==> src/rtl/crl78hcap_pkg.sv <==
// Shared types and defaults for the capture/backbone-mode controller.
// State codes are chosen so that adjacent phases differ in a single bit.
package crl78hcap_pkg;

  typedef enum logic [1:0] {
    BB_IDLE   = 2'b00,
    BB_ENTER  = 2'b01,
    BB_ACTIVE = 2'b11,
    BB_EXIT   = 2'b10
  } bb_state_e;

  localparam int BB_SETTLE_DEF = 4;
  localparam int BB_DRAIN_DEF  = 4;
  localparam int BB_ENTCNT_W   = 8;

  function automatic logic bb_is_busy(input bb_state_e s);
    return (s == BB_ENTER) || (s == BB_EXIT);
  endfunction

endpackage

==> src/rtl/crl78hcapbbctl_if.sv <==
// Handshake bundle between the debug/capture controller and the BB-mode controller.
// The master is the debug side; the slave is crl78hcapbbctl.
interface crl78hcapbbctl_if;
  import crl78hcap_pkg::*;

  logic                   bb_req;
  logic                   mod_scanmode;
  logic                   capmx_bbmode;
  logic                   bb_ack;
  logic                   bb_busy;
  logic                   bb_abort;
  logic [BB_ENTCNT_W-1:0] bb_entcnt;

  modport master (
    output bb_req, mod_scanmode,
    input  capmx_bbmode, bb_ack, bb_busy, bb_abort, bb_entcnt
  );

  modport slave (
    input  bb_req, mod_scanmode,
    output capmx_bbmode, bb_ack, bb_busy, bb_abort, bb_entcnt
  );

endinterface

==> src/rtl/crl78hcapbbctl.sv <==
// BB-mode entry/exit sequencer: 4-phase req/ack with settle/drain intervals around the
// capture clock-gate enable, and a scan-mode override that forces everything off.
module crl78hcapbbctl
  import crl78hcap_pkg::*;
#(
  parameter int SETTLE = BB_SETTLE_DEF,
  parameter int DRAIN  = BB_DRAIN_DEF,
  parameter int CNTW   = 8
) (
  input  logic             clk_fclkrt,
  input  logic             rst_sync,
  crl78hcapbbctl_if.slave  bb
);

  localparam logic [CNTW-1:0] SETTLE_LAST = CNTW'(SETTLE - 1);
  localparam logic [CNTW-1:0] DRAIN_LAST  = CNTW'(DRAIN - 1);

  bb_state_e              state_q, state_d;
  logic [CNTW-1:0]        cnt_q, cnt_d;
  logic                   capmx_q, capmx_d;
  logic                   ack_q, ack_d;
  logic                   busy_q, busy_d;
  logic                   abort_q, abort_d;
  logic [BB_ENTCNT_W-1:0] entcnt_q, entcnt_d;

  always_ff @(posedge clk_fclkrt) begin
    if (rst_sync) begin
      state_q  <= BB_IDLE;
      cnt_q    <= '0;
      capmx_q  <= 1'b0;
      ack_q    <= 1'b0;
      busy_q   <= 1'b0;
      abort_q  <= 1'b0;
      entcnt_q <= '0;
    end else begin
      state_q  <= state_d;
      cnt_q    <= cnt_d;
      capmx_q  <= capmx_d;
      ack_q    <= ack_d;
      busy_q   <= busy_d;
      abort_q  <= abort_d;
      entcnt_q <= entcnt_d;
    end
  end

  // Outputs are computed one cycle ahead so every output is a plain flop.
  always_comb begin
    state_d  = state_q;
    cnt_d    = cnt_q;
    capmx_d  = capmx_q;
    ack_d    = ack_q;
    abort_d  = 1'b0;
    entcnt_d = entcnt_q;

    if (bb.mod_scanmode) begin
      state_d = BB_IDLE;
      cnt_d   = '0;
      capmx_d = 1'b0;
      ack_d   = 1'b0;
      abort_d = (state_q != BB_IDLE);
    end else begin
      case (state_q)
        BB_IDLE: begin
          if (bb.bb_req) begin
            state_d = BB_ENTER;
            cnt_d   = '0;
            capmx_d = 1'b1;
          end
        end
        BB_ENTER: begin
          // A dropped request wins over a settle interval that would complete now.
          if (!bb.bb_req) begin
            state_d = BB_EXIT;
            cnt_d   = '0;
            capmx_d = 1'b0;
          end else if (cnt_q == SETTLE_LAST) begin
            state_d  = BB_ACTIVE;
            cnt_d    = '0;
            ack_d    = 1'b1;
            entcnt_d = entcnt_q + 1'b1;
          end else begin
            cnt_d = cnt_q + 1'b1;
          end
        end
        BB_ACTIVE: begin
          if (!bb.bb_req) begin
            state_d = BB_EXIT;
            cnt_d   = '0;
            capmx_d = 1'b0;
          end
        end
        BB_EXIT: begin
          if (cnt_q == DRAIN_LAST) begin
            state_d = BB_IDLE;
            cnt_d   = '0;
            ack_d   = 1'b0;
          end else begin
            cnt_d = cnt_q + 1'b1;
          end
        end
        default: begin
          state_d = BB_IDLE;
          cnt_d   = '0;
          capmx_d = 1'b0;
          ack_d   = 1'b0;
        end
      endcase
    end

    busy_d = bb_is_busy(state_d);
  end

  assign bb.capmx_bbmode = capmx_q;
  assign bb.bb_ack       = ack_q;
  assign bb.bb_busy      = busy_q;
  assign bb.bb_abort     = abort_q;
  assign bb.bb_entcnt    = entcnt_q;

endmodule

==> src/flat_wrapper.sv <==
// flat-port wrapper written by rule: the top's interface ports become plain ports
module crl78hcapbbctl_flat import crl78hcap_pkg::*;
#(
  parameter int SETTLE = BB_SETTLE_DEF,
  parameter int DRAIN  = BB_DRAIN_DEF,
  parameter int CNTW   = 8
)
  (clk_fclkrt, rst_sync, bb_bb_req, bb_mod_scanmode, bb_capmx_bbmode, bb_bb_ack, bb_bb_busy, bb_bb_abort, bb_bb_entcnt);
  crl78hcapbbctl_if bb_i ();
  input  logic clk_fclkrt;
  input  logic rst_sync;
  input wire logic [$bits(bb_i.bb_req)-1:0] bb_bb_req;
  input wire logic [$bits(bb_i.mod_scanmode)-1:0] bb_mod_scanmode;
  output wire logic [$bits(bb_i.capmx_bbmode)-1:0] bb_capmx_bbmode;
  output wire logic [$bits(bb_i.bb_ack)-1:0] bb_bb_ack;
  output wire logic [$bits(bb_i.bb_busy)-1:0] bb_bb_busy;
  output wire logic [$bits(bb_i.bb_abort)-1:0] bb_bb_abort;
  output wire logic [$bits(bb_i.bb_entcnt)-1:0] bb_bb_entcnt;
  assign bb_i.bb_req = bb_bb_req;
  assign bb_i.mod_scanmode = bb_mod_scanmode;
  assign bb_capmx_bbmode = bb_i.capmx_bbmode;
  assign bb_bb_ack = bb_i.bb_ack;
  assign bb_bb_busy = bb_i.bb_busy;
  assign bb_bb_abort = bb_i.bb_abort;
  assign bb_bb_entcnt = bb_i.bb_entcnt;
  crl78hcapbbctl #(.SETTLE(SETTLE), .DRAIN(DRAIN), .CNTW(CNTW)) u_core (.clk_fclkrt(clk_fclkrt), .rst_sync(rst_sync), .bb(bb_i));
endmodule
==> config.mk <==
export PLATFORM = ihp-sg13g2
export DESIGN_NAME = crl78hcapbbctl_flat
export DESIGN_NICKNAME = d
export VERILOG_FILES = /design/src/rtl/crl78hcap_pkg.sv /design/src/rtl/crl78hcapbbctl_if.sv /design/src/rtl/crl78hcapbbctl.sv /design/src/flat_wrapper.sv
export SDC_FILE = /design/constraint.sdc
export NUM_CORES = 1
export LEC_CHECK = 0
export BUFFER_PORTS_ARGS = -buffer_cell sg13g2_buf_2
export CORE_UTILIZATION = 53
export DETAILED_ROUTE_END_ITERATION = 8
export HOLD_SLACK_MARGIN = 0.03
export PLACE_DENSITY = 0.75
export SYNTH_ARGS = -nofsm -noshare
export SYNTH_HDL_FRONTEND = slang
export SYNTH_SLANG_ARGS = --single-unit
==> constraint.sdc <==
create_clock -name clk_fclkrt -period 1.2 [get_ports clk_fclkrt]
set_input_delay 0.06 -clock clk_fclkrt [delete_from_list [all_inputs] [get_ports clk_fclkrt]]
set_output_delay 0.06 -clock clk_fclkrt [all_outputs]
set_load 0.02 [all_outputs]
Word level (Yosys, flattened, before mapping)
Cells that the tools add are included.
{ "totals": {"reg_bits": 22, "wordCells": 53, "output_inout_bits": 12, "input_bits": 4} }
{ "op_classes": {"reduce_logical": 12, "n_mux": 19, "n_addsub": 2, "n_eq_ne": 12, "n_bitwise": 1} }
{ "op_table": {"columns": ["cell", "count"], "rows": [
  ["$mux 8", 4],
  ["$pmux 8 s4", 1],
  ["$add 8x1->8 const B", 2],
  ["$mux 2", 6],
  ["$eq 8x2->1 const B", 1],
  ["$ne 2x2->1 const B", 4],
  ["$pmux 2 s4", 1],
  ["$reduce_and 4->1", 2],
  ["$eq 2x2->1 const B", 3],
  ["$reduce_bool 2->1", 3],
  ["$reduce_or 2->1", 3],
  ["$mux 1", 5],
  ["$eq 2x1->1 const B", 2],
  ["$ne 2x1->1 const B", 2],
  ["$pmux 1 s2", 2],
  ["$reduce_and 3->1", 1],
  ["$logic_not 2->1", 1],
  ["$reduce_and 2->1", 1],
  ["$logic_or 1x1->1", 1],
  ["$not 1->1", 1]
]} }

Logic depth before layout (Yosys ltp)
Gate-level depths: netlist (run 1).
{ "logic_depth": {"ltp_word": 7, "mapped_depth": 6, "mapped_depth_nobuf": 5} }

Least setup slack after synthesis (run 1)
Ideal clock, no wire load.
{ "synth_path": {"path_type": "register to register", "from": "reg u_core.cnt_q[2]", "to": "reg u_core.entcnt_q[3], in the netlist u_core.bb.bb_entcnt[3]", "path_buffers": 1, "t_required_ns": 1.078, "slack_ns": 0.164, "arrival_time_ns": 0.914, "path_stages_with_launch": 7, "synth_period_minus_slack_ns": 1.036, "setup_time_ns": 0.122, "cell_sequence": "dfrbpq_1 or4_1 nor3_2 buf_4 nand4_1 xor2_1 nor2_1"} }
{ "synth_via": {"elab_chain_len": 2} }
{ "synth_rtl": {"columns": ["element", "line_no", "source"], "rows": [
  ["from (decl)", "crl78hcapbbctl.sv:19", "logic [CNTW-1:0] cnt_q, cnt_d;"],
  ["from (signal assigned)", "crl78hcapbbctl.sv:37", "cnt_q <= cnt_d;"],
  ["$eq 8x2->1", "crl78hcapbbctl.sv:76", "end else if (cnt_q == SETTLE_LAST) begin"],
  ["$reduce_and 4->1 (no line)", null, null],
  ["to (signal assigned)", "crl78hcapbbctl.sv:42", "entcnt_q <= entcnt_d;"],
  ["to (decl)", "crl78hcapbbctl.sv:24", "logic [BB_ENTCNT_W-1:0] entcnt_q, entcnt_d;"]
]} }
Every way passes these cells.
A chain may end at the register's enable or synchronous reset.

Final worst setup path (run 1)
{ "layout_path": {"from": "reg u_core.cnt_q[3]", "to": "reg u_core.entcnt_q[3], in the netlist u_core.bb.bb_entcnt[3]"} }
The elaborated chain is that of the path after synthesis.

==> results of run 1 <==
-- layout make-up --
type	instances	area [um2]	share of cell area (%)
tie cells	22	159.7	6.241
flip-flops and latches	22	1085	42.41
clock inverters	2	10.89	0.4255
repair buffers	32	272.2	10.64
clock buffers	5	45.36	1.773
multi-input cells	96	968.9	37.87
inverters	3	16.33	0.6383
-- layout by cell type, fill, tap and decap left out, drive strengths merged, types with 2 or more instances in the layout --
| cell type | count |
|---|---|
| nand3 | 8 |
| nor2 | 20 |
| and2 | 4 |
| xnor2 | 2 |
| tiehi | 22 |
| or2 | 2 |
| a21oi | 8 |
| nand2 | 12 |
| and3 | 4 |
| a22oi | 2 |
| nor2b | 2 |
| nor3 | 3 |
| inv | 5 |
| buf | 36 |
| dfrbpq | 22 |
| mux2 | 2 |
| nand4 | 5 |
| o21ai | 4 |
| xor2 | 10 |
-- per-stage QoR --
stage                     worst slack [ps]  area, um2  std cells
after CTS                            10.20       2486        174
after floorplan                      163.6       2368        150
final                                66.01       2558        182
after global placement               111.8       2411        166
after global routing                -17.03       2558        182
after detailed placement             19.21       2411        166
-- path summary, 6_finish.rpt --
check	end	cells past startpoint
worst min-delay path	u_core.bb.bb_abort	3
worst min register to register	u_core.bb.capmx_bbmode	2
worst max register to register	u_core.bb.bb_entcnt[3]	6
worst max-delay path	u_core.bb.bb_entcnt[3]	6
-- registers in the layout, summed over array words and instances (netlist names) --
register	count
u_core.bb.bb_abort	1
u_core.bb.bb_ack	1
u_core.bb.bb_busy	1
u_core.bb.bb_entcnt	8
u_core.bb.capmx_bbmode	1
u_core.cnt_q	8
u_core.state_q	2
-- what timing repair did --
action | in CTS | in global routing
endpoints found under the setup margin | 1 | 8
gates resized for setup | 1 | 6
endpoints found under the hold margin | 1 | 0
hold buffers | 1 | 0
pin swaps | 0 | 4
setup buffers | 0 | 8
-- power groups by stage --
stage / Sequential [mW] / Clock (mW) / Combinational [mW]
2_1_floorplan: 1.01 / 0 / 0.0457
4_1_cts: 0.992 / 0.251 / 0.0530
3_3_place_gp: 1.01 / 0 / 0.0501
5_1_grt: 0.992 / 0.275 / 0.0626
3_5_place_dp: 1.01 / 0 / 0.0507
6_report: 0.995 / 0.238 / 0.0545
-- tightest hold or removal path, stage by stage --
cell and delay (ps):
buf_2 80, inv_1 30, nor3_1 40
-- cells by family (layout without fill, tap and decap cells) --
family	count (synthesis)	in the layout
simple gates	66	66
flops	22	22
compound gates	16	16
xor+xnor	12	12
buf+inv	10	42
mux	2	2
other cells	1	22
-- layer usage --
layer | routed length (um) | global-route usage [%]
Metal2 | 2037 | 14.62
Metal3 | 1337 | 7.646
Metal4 | 101 | 0
Metal5 | 0 | 0
==> run metrics, run 1 <==
CTS root buffer buf_2; Die Span Y 99.65 um; nets 186; CP max-delay cell or4_1; Max VDD drop 5341 uV; required time worst endpoint 1280 ps; max frequency 881.8 MHz; Post-DP HPWL 2.591 mm; Die Wd 99.65 um; proportion of synthesized area in mux cells 1.638%; Finished Core Util 65.76%; Hold Crit Class in2reg; post-synthesis register bit count 22; initial antenna violation count 0; total CTS buffers 5; most frequently used flop master after synthesis dfrbpq_1; CP Class reg2reg; Ys Warns 1; layout cell share with drive strength beyond 1 15.93%; Crit path buffers/inverters 1; Tmin final 1134 ps; Worst EP arrival 1210 ps; Mapped Area 2215 um2; GR Overflow Total 0; crit path cell chain or4_1 -> nor3_2 -> buf_2 -> nand4_1 -> xor2_1 -> nor2_1; crit-path max cell delay 220 ps; Distinct cells, synth 32; htree depth 2; reg2reg start u_core.cnt_q[3]; largest family of logic cells by synthesized area simple AND/OR/NAND/NOR gates; Least-Margin Pin Slew 238.9 ps; relative slew slack 90.47%; crit-path leading delay family simple AND/OR/NAND/NOR gates; Combinational Power Share 4.2%; Final period util 94.50%; clock-pin slew on the worst setup and hold paths 60 ps; Seq pwr share 77.3%; complex-gate fraction of the synthesized area 7.122%; First-pass DRT Iterations 4; leakage 93.65 nW; Syn-to-layout area delta 15.48%; max-fanout violation count 0; total design power 1.287 mW; n_diodes 0; Reg2Reg Setup Slack 70 ps; total vias in the final route 987; Fillers 199; synth cell count leaders 22 x dfrbpq_1, 19 x nor2_1, 12 x nand2_1; clock share of power 18.5%; CTS Sinks 22; vias in the first global route 954; Residual DRC 0; syn_area_per_cell 17.17 um2; TAP cells 0; Via-to-Cell Ratio 5.423; Simple-Gate Fraction of Synth Area 26.86%; PD cells 503.1 nW/um2; routed len/inst 19.10 um; maximum fanout along the worst path 5; ranking of synthesized cells by area dfrbpq_1 49%, xor2_1 6.6%, nor2_1 6.2%; first-pass GRT wire length 5.623 mm; count leader, synth dfrbpq_1; GPL Wtd Cong 0.4724; clk_skew 5.334 ps; crit path capture type flip-flop; worst setup path startpoint u_core.cnt_q[3]; Post-DRT Antenna Nets 0; top cell type's share of synthesized area 48.65%; Starting Density 56.95%; total wire length 3.477 mm; HP Start bb_mod_scanmode; cell taking the most area after synthesis dfrbpq_1; XOR/XNOR Fraction of Synth Area 7.863%; Setup crit start kind flip-flop; switch share 14.70%; max-cap violations 0; sequential area share after synthesis 48.65%; final hold slack 52.07 ps; largest net degree at the start of global routing 9; status finished clean; # port buffers 15; RSZ-0062 raised after global routing true; Post-Synthesis Cells 129; DIE AREA 9930 um2; P_sw 189.3 uW; core outline area 3890 um2; Slew Viols, Final 0; internal power 1.098 mW; IO Pins 16; Max clock buf depth 2; initial DRC count 35; Total Routing Usage GR 5.345%; worst skew pair latency 190 ps; # rows 16; Final Hold Vio Count 0; TNS Setup 0 ps; CTS tree done; setup violators final 0
Note: power is estimated with default switching activity, not from simulation.
==> run 2, diff against run 1 <==
- CORE_UTILIZATION: 53 -> 51
- PLACE_DENSITY: 0.75 -> default
- PLACE_DENSITY_LB_ADDON: default -> 0.15
- clock period: 1.2 -> 1 ns (I/O delays scaled with it)
==> run 2 against run 1 <==
  * The run now ends with negative setup slack unresolved
  * First-iteration DRC count grew 77%
  * Global-route usage is 0.12 points lower
  * Sequential power increased by 20%
  * Via count grew 6.3%
  * Design area rose by 5.0%
  * Final cell count up 7.1%
  * Power is 21% higher
  * Register-to-register slack got worse by 170 ps
  * Critical endpoint is now u_core.bb.bb_entcnt[6]
==> run metrics, run 2 (synthesized netlist as in run 1, its figures left out) <==
status finished with violations; failing checks negative setup slack; Slew Viols, Final 0; clk_skew 4.616 ps; internal power 1.325 mW; Final Hold Vio Count 0; Crit path buffers/inverters 1; Fillers 219; dpl cells 181; Max VDD drop 3161 uV; total design power 1.552 mW; RSZ-0062 raised after global routing true; CTS root buffer buf_2; Final Cell Area 2687 um2; Via-to-Cell Ratio 5.379; most frequent cells in the layout 25 x buf_2, 22 x buf_1, 22 x tiehi; Residual DRC 0; max-cap violations 0; first-pass GRT wire length 5.961 mm; IO Pins 16; Syn-to-layout area delta 21.29%; Post-DP HPWL 2.776 mm; fin cells 195; Final period util 110.9%; First-pass DRT Iterations 4; commonest non-fill, non-tap cell in the layout buf_2; TAP cells 0; P_sw 227.1 uW; total wire length 3.731 mm; crit path capture type flip-flop; dpl cell area 2533 um2; total vias in the final route 1049; CTS Sinks 22; worst setup margin -109.0 ps; routed len/inst 19.13 um; Combinational Power Share 5.0%; CTS tree done; core outline area 4195 um2; Setup crit start kind flip-flop; initial antenna violation count 0; CP Class reg2reg; largest net degree at the start of global routing 9; GR Overflow Total 0; total CTS buffers 5; nets 199; crit-path max cell delay 210 ps; Least-Margin Pin Slew 163.0 ps; max frequency 901.7 MHz; setup violators final 11; Worst EP arrival 1190 ps; worst skew pair latency 200 ps; Seq pwr share 76.9%; CP max-delay cell or4_1; final hold slack 64.66 ps; n_diodes 0; Die Span Y 100.9 um; crit path cell chain or4_1 -> nor3_2 -> buf_2 -> nand4_1 -> xnor2_1 -> nor2b_1; Max clock buf depth 2; TNS Setup -731.7 ps; crit-path leading delay family simple AND/OR/NAND/NOR gates; Hold Crit Class in2reg; vias in the first global route 1049; # port buffers 15; Post-DRT Antenna Nets 0; max-fanout violation count 0; relative slew slack 93.50%; Starting Density 52.81%; Die Wd 100.9 um; clock share of power 18.1%; required time worst endpoint 1080 ps; maximum fanout along the worst path 4; switch share 14.63%; leakage 106.1 nW; initial DRC count 62; # rows 17; Total Routing Usage GR 5.226%; layout cell share with drive strength beyond 1 18.97%; GPL Wtd Cong 0.4660; htree depth 2; clock-pin slew on the worst setup and hold paths 60 ps; DIE AREA 10180 um2; PD cells 577.7 nW/um2; Tmin final 1109 ps
-- run 2: cell type report --
cell class	instances	area [um2]	share of cell area, %
Sequential cell	22	1085	40.38
Multi-Input combinational cell	96	981.6	36.53
Timing Repair Buffer	45	388.3	14.45
Tie cell	22	159.7	5.942
Clock buffer	5	45.36	1.688
Inverter	3	16.33	0.6077
Clock inverter	2	10.89	0.4051
-- run 2: final timing paths --
kind	from	to	slack [ps]	cells after the start
worst min-delay path	bb_bb_req	u_core.state_q[0]	60	2
worst min register to register	u_core.bb.capmx_bbmode	u_core.bb.capmx_bbmode	310	2
worst max register to register	u_core.cnt_q[2]	u_core.bb.bb_entcnt[6]	-110	6
worst max-delay path	u_core.cnt_q[2]	u_core.bb.bb_entcnt[6]	-110	6
-- run 2: timing repair --
item,CTS,global route
endpoints found under the hold margin,1,0
gates cloned,0,0
hold buffers,2,0
pin swaps,3,0
resized for setup,3,4
setup buffers,1,5
endpoints found under the setup margin,12,17
-- run 2: power by group through the flow --
stage	clock (mW)	sequential [mW]	combinational (mW)
final	0.282	1.19	0.0771
after global routing	0.328	1.19	0.0862
after CTS	0.296	1.19	0.0711
after detailed placement	0	1.22	0.0656
after global placement	0	1.22	0.0639
after floorplan	0	1.22	0.0550
-- run 2: layer usage --
metal | wire length [um] | global-route usage (%)
Metal4 | 134 | 0.3308
Metal2 | 2159 | 14.13
Metal5 | 0 | 0
Metal3 | 1437 | 7.432
-- run 2: stage by stage --
step / utilization, % / worst slack, ps
floorplan: - / -19.89
global placement: 60.38 / -22.96
detailed placement: 60.38 / -74.23
CTS: 62.93 / -112.9
global route: 64.06 / -193.6
finish: 64.06 / -109.0
-- run 2: worst reg2reg max path: stages (launching register included) --
cell and delay (ps):
dfrbpq_2 200, or4_1 210, nor3_2 130, buf_2 120, nand4_1 130, xnor2_1 100
nor2b_1 100
==> run 3, diff against run 2 <==
- SKIP_CTS_REPAIR_TIMING: default -> 1
==> run 3 against run 2 <==
  * The run still ends with negative setup slack unresolved
  * Clock skew is 0.98 ps higher
  * Sequential power barely moved
  * Routed wire length fell by 0.11%
  * Fmax is 0.10% higher
  * First-iteration DRC count decreased by 9.7%
  * Clock power is essentially flat
  * Die area unchanged
  * Worst setup slack better by 1.1 ps
==> run metrics, run 3 (synthesized netlist as in run 1, its figures left out) <==
Tmin final 1108 ps; Crit path buffers/inverters 1; CP max-delay cell or4_1; layout cell share with drive strength beyond 1 19.90%; initial DRC count 56; Total Routing Usage GR 5.145%; Least-Margin Pin Slew 158.5 ps; total vias in the final route 1061; commonest non-fill, non-tap cell in the layout buf_2; Worst Hold Path EP u_core.state_q[0]; TNS Setup -673.6 ps; HP Start bb_bb_req; crit-path max cell delay 210 ps; crit path capture type flip-flop; IO Pins 16; Slew Viols, Final 0; worst skew pair latency 200 ps; TAP cells 0; setup violators final 12; CP Class reg2reg; PD cells 574.9 nW/um2; Residual DRC 0; Syn-to-layout area delta 21.87%; reg2reg start u_core.cnt_q[2]; failing checks negative setup slack; P_sw 226.8 uW; First-pass DRT Iterations 4; Final Hold Vio Count 0; FF-to-FF End u_core.bb.bb_entcnt[6]; maximum fanout along the worst path 4; clock share of power 18.2%; max frequency 902.7 MHz; crit path cell chain or4_1 -> nor3_2 -> buf_2 -> nand4_1 -> xnor2_1 -> nor2b_1; vias in the first global route 1037; Die Wd 100.9 um; crit-path leading delay family simple AND/OR/NAND/NOR gates; Place WS -74.23 ps; GPL Wtd Cong 0.4660; initial antenna violation count 0; switch share 14.61%; core outline area 4195 um2; most frequent cells in the layout 26 x buf_2, 22 x buf_1, 22 x tiehi; Reg2Reg Setup Slack -110 ps; Max clock buf depth 2; Seq pwr share 76.9%; Max VDD drop 3161 uV; largest net degree at the start of global routing 9; internal power 1.325 mW; nets 200; CTS Sinks 22; max-fanout violation count 0; RSZ-0062 raised after global routing true; first-pass GRT wire length 5.860 mm; clk_skew 5.593 ps; Via-to-Cell Ratio 5.413; # rows 17; area of the multi-input gates 985.2 um2; htree depth 2; Final period util 110.8%; Combinational Power Share 5.0%; relative slew slack 93.68%; status finished with violations; Post-DRT Antenna Nets 0; n_diodes 0; Post-DP HPWL 2.776 mm; Starting Density 52.81%; leakage 105.6 nW; Reg area 1085 um2; total CTS buffers 5; Die Span Y 100.9 um; clock-pin slew on the worst setup and hold paths 60 ps; Worst EP arrival 1190 ps; Hold Crit Class in2reg; Fillers 219; GR Overflow Total 0; max-cap violations 0; Setup crit start kind flip-flop; DIE AREA 10180 um2; routed len/inst 19.02 um; # port buffers 15; CTS tree done; required time worst endpoint 1080 ps; worst setup margin -107.8 ps; CTS root buffer buf_2; R2R depth 6; total wire length 3.727 mm; Worst Hold Depth 2
## run 3: changes by cell type in the layout (fill, tap and decap cells not counted)
cell | previous run | this run
nor2_2 | 1 | 2
buf_2 | 25 | 26
nor2_1 | 19 | 18
## run 3: worst max-delay path by stage
stage | to | startpoint | slack (ps) | cells past startpoint
6_report | u_core.bb.bb_entcnt[6] | u_core.cnt_q[2] | -110 | 6
5_1_grt | u_core.bb.bb_entcnt[6] | u_core.cnt_q[2] | -190 | 6
4_1_cts | u_core.bb.bb_entcnt[6] | u_core.cnt_q[2] | -120 | 6
3_5_place_dp | u_core.bb.bb_entcnt[3] | u_core.cnt_q[2] | -70 | 6
3_3_place_gp | u_core.bb.bb_entcnt[3] | u_core.cnt_q[2] | -20 | 6
2_1_floorplan | u_core.bb.bb_entcnt[3] | u_core.cnt_q[2] | -20 | 6
## run 3: cell type report
class,count,share of cell area (%)
clock buffers,5,1.680
repair buffers,46,14.72
inverters,3,0.6048
clock inverters,2,0.4032
flip-flops and latches,22,40.19
multi-input cells,96,36.49
tie cells,22,5.914
## run 3: metrics by stage
stage	cells	hold WS (ps)	cell area [um2]	power (mW)	util (%)
after CTS	188	-7.110	2589	1.555	61.72
after floorplan	150	137.6	2384	1.272	-
after global placement	181	200.7	2533	1.279	60.38
final	196	67.19	2700	1.552	64.36
after detailed placement	181	206.0	2533	1.281	60.38
after global routing	196	47.45	2700	1.604	64.36
## run 3: worst register-to-register path: cells and delay by family (launching register included)
family / cells / stage delay (ps)
AND/OR/NAND/NOR: 4 / 570
buffers and inverters: 1 / 120
XOR/XNOR: 1 / 100
flip-flops: 1 / 200
## run 3: layer usage
metal   up-vias  global-route usage (%)  wire, um
Metal2      460                   13.75      2106
Metal5        -                       0         0
Metal3       34                   7.432      1437
Metal1      567                       -         -
Metal4        0                  0.3308       183
## run 3: power by group through the flow
stage | logic [mW] | clock network, mW | registers (mW)
floorplan | 0.0550 | 0 | 1.22
global route | 0.0867 | 0.328 | 1.19
CTS | 0.0660 | 0.296 | 1.19
detailed placement | 0.0656 | 0 | 1.22
global placement | 0.0639 | 0 | 1.22
finish | 0.0769 | 0.282 | 1.19
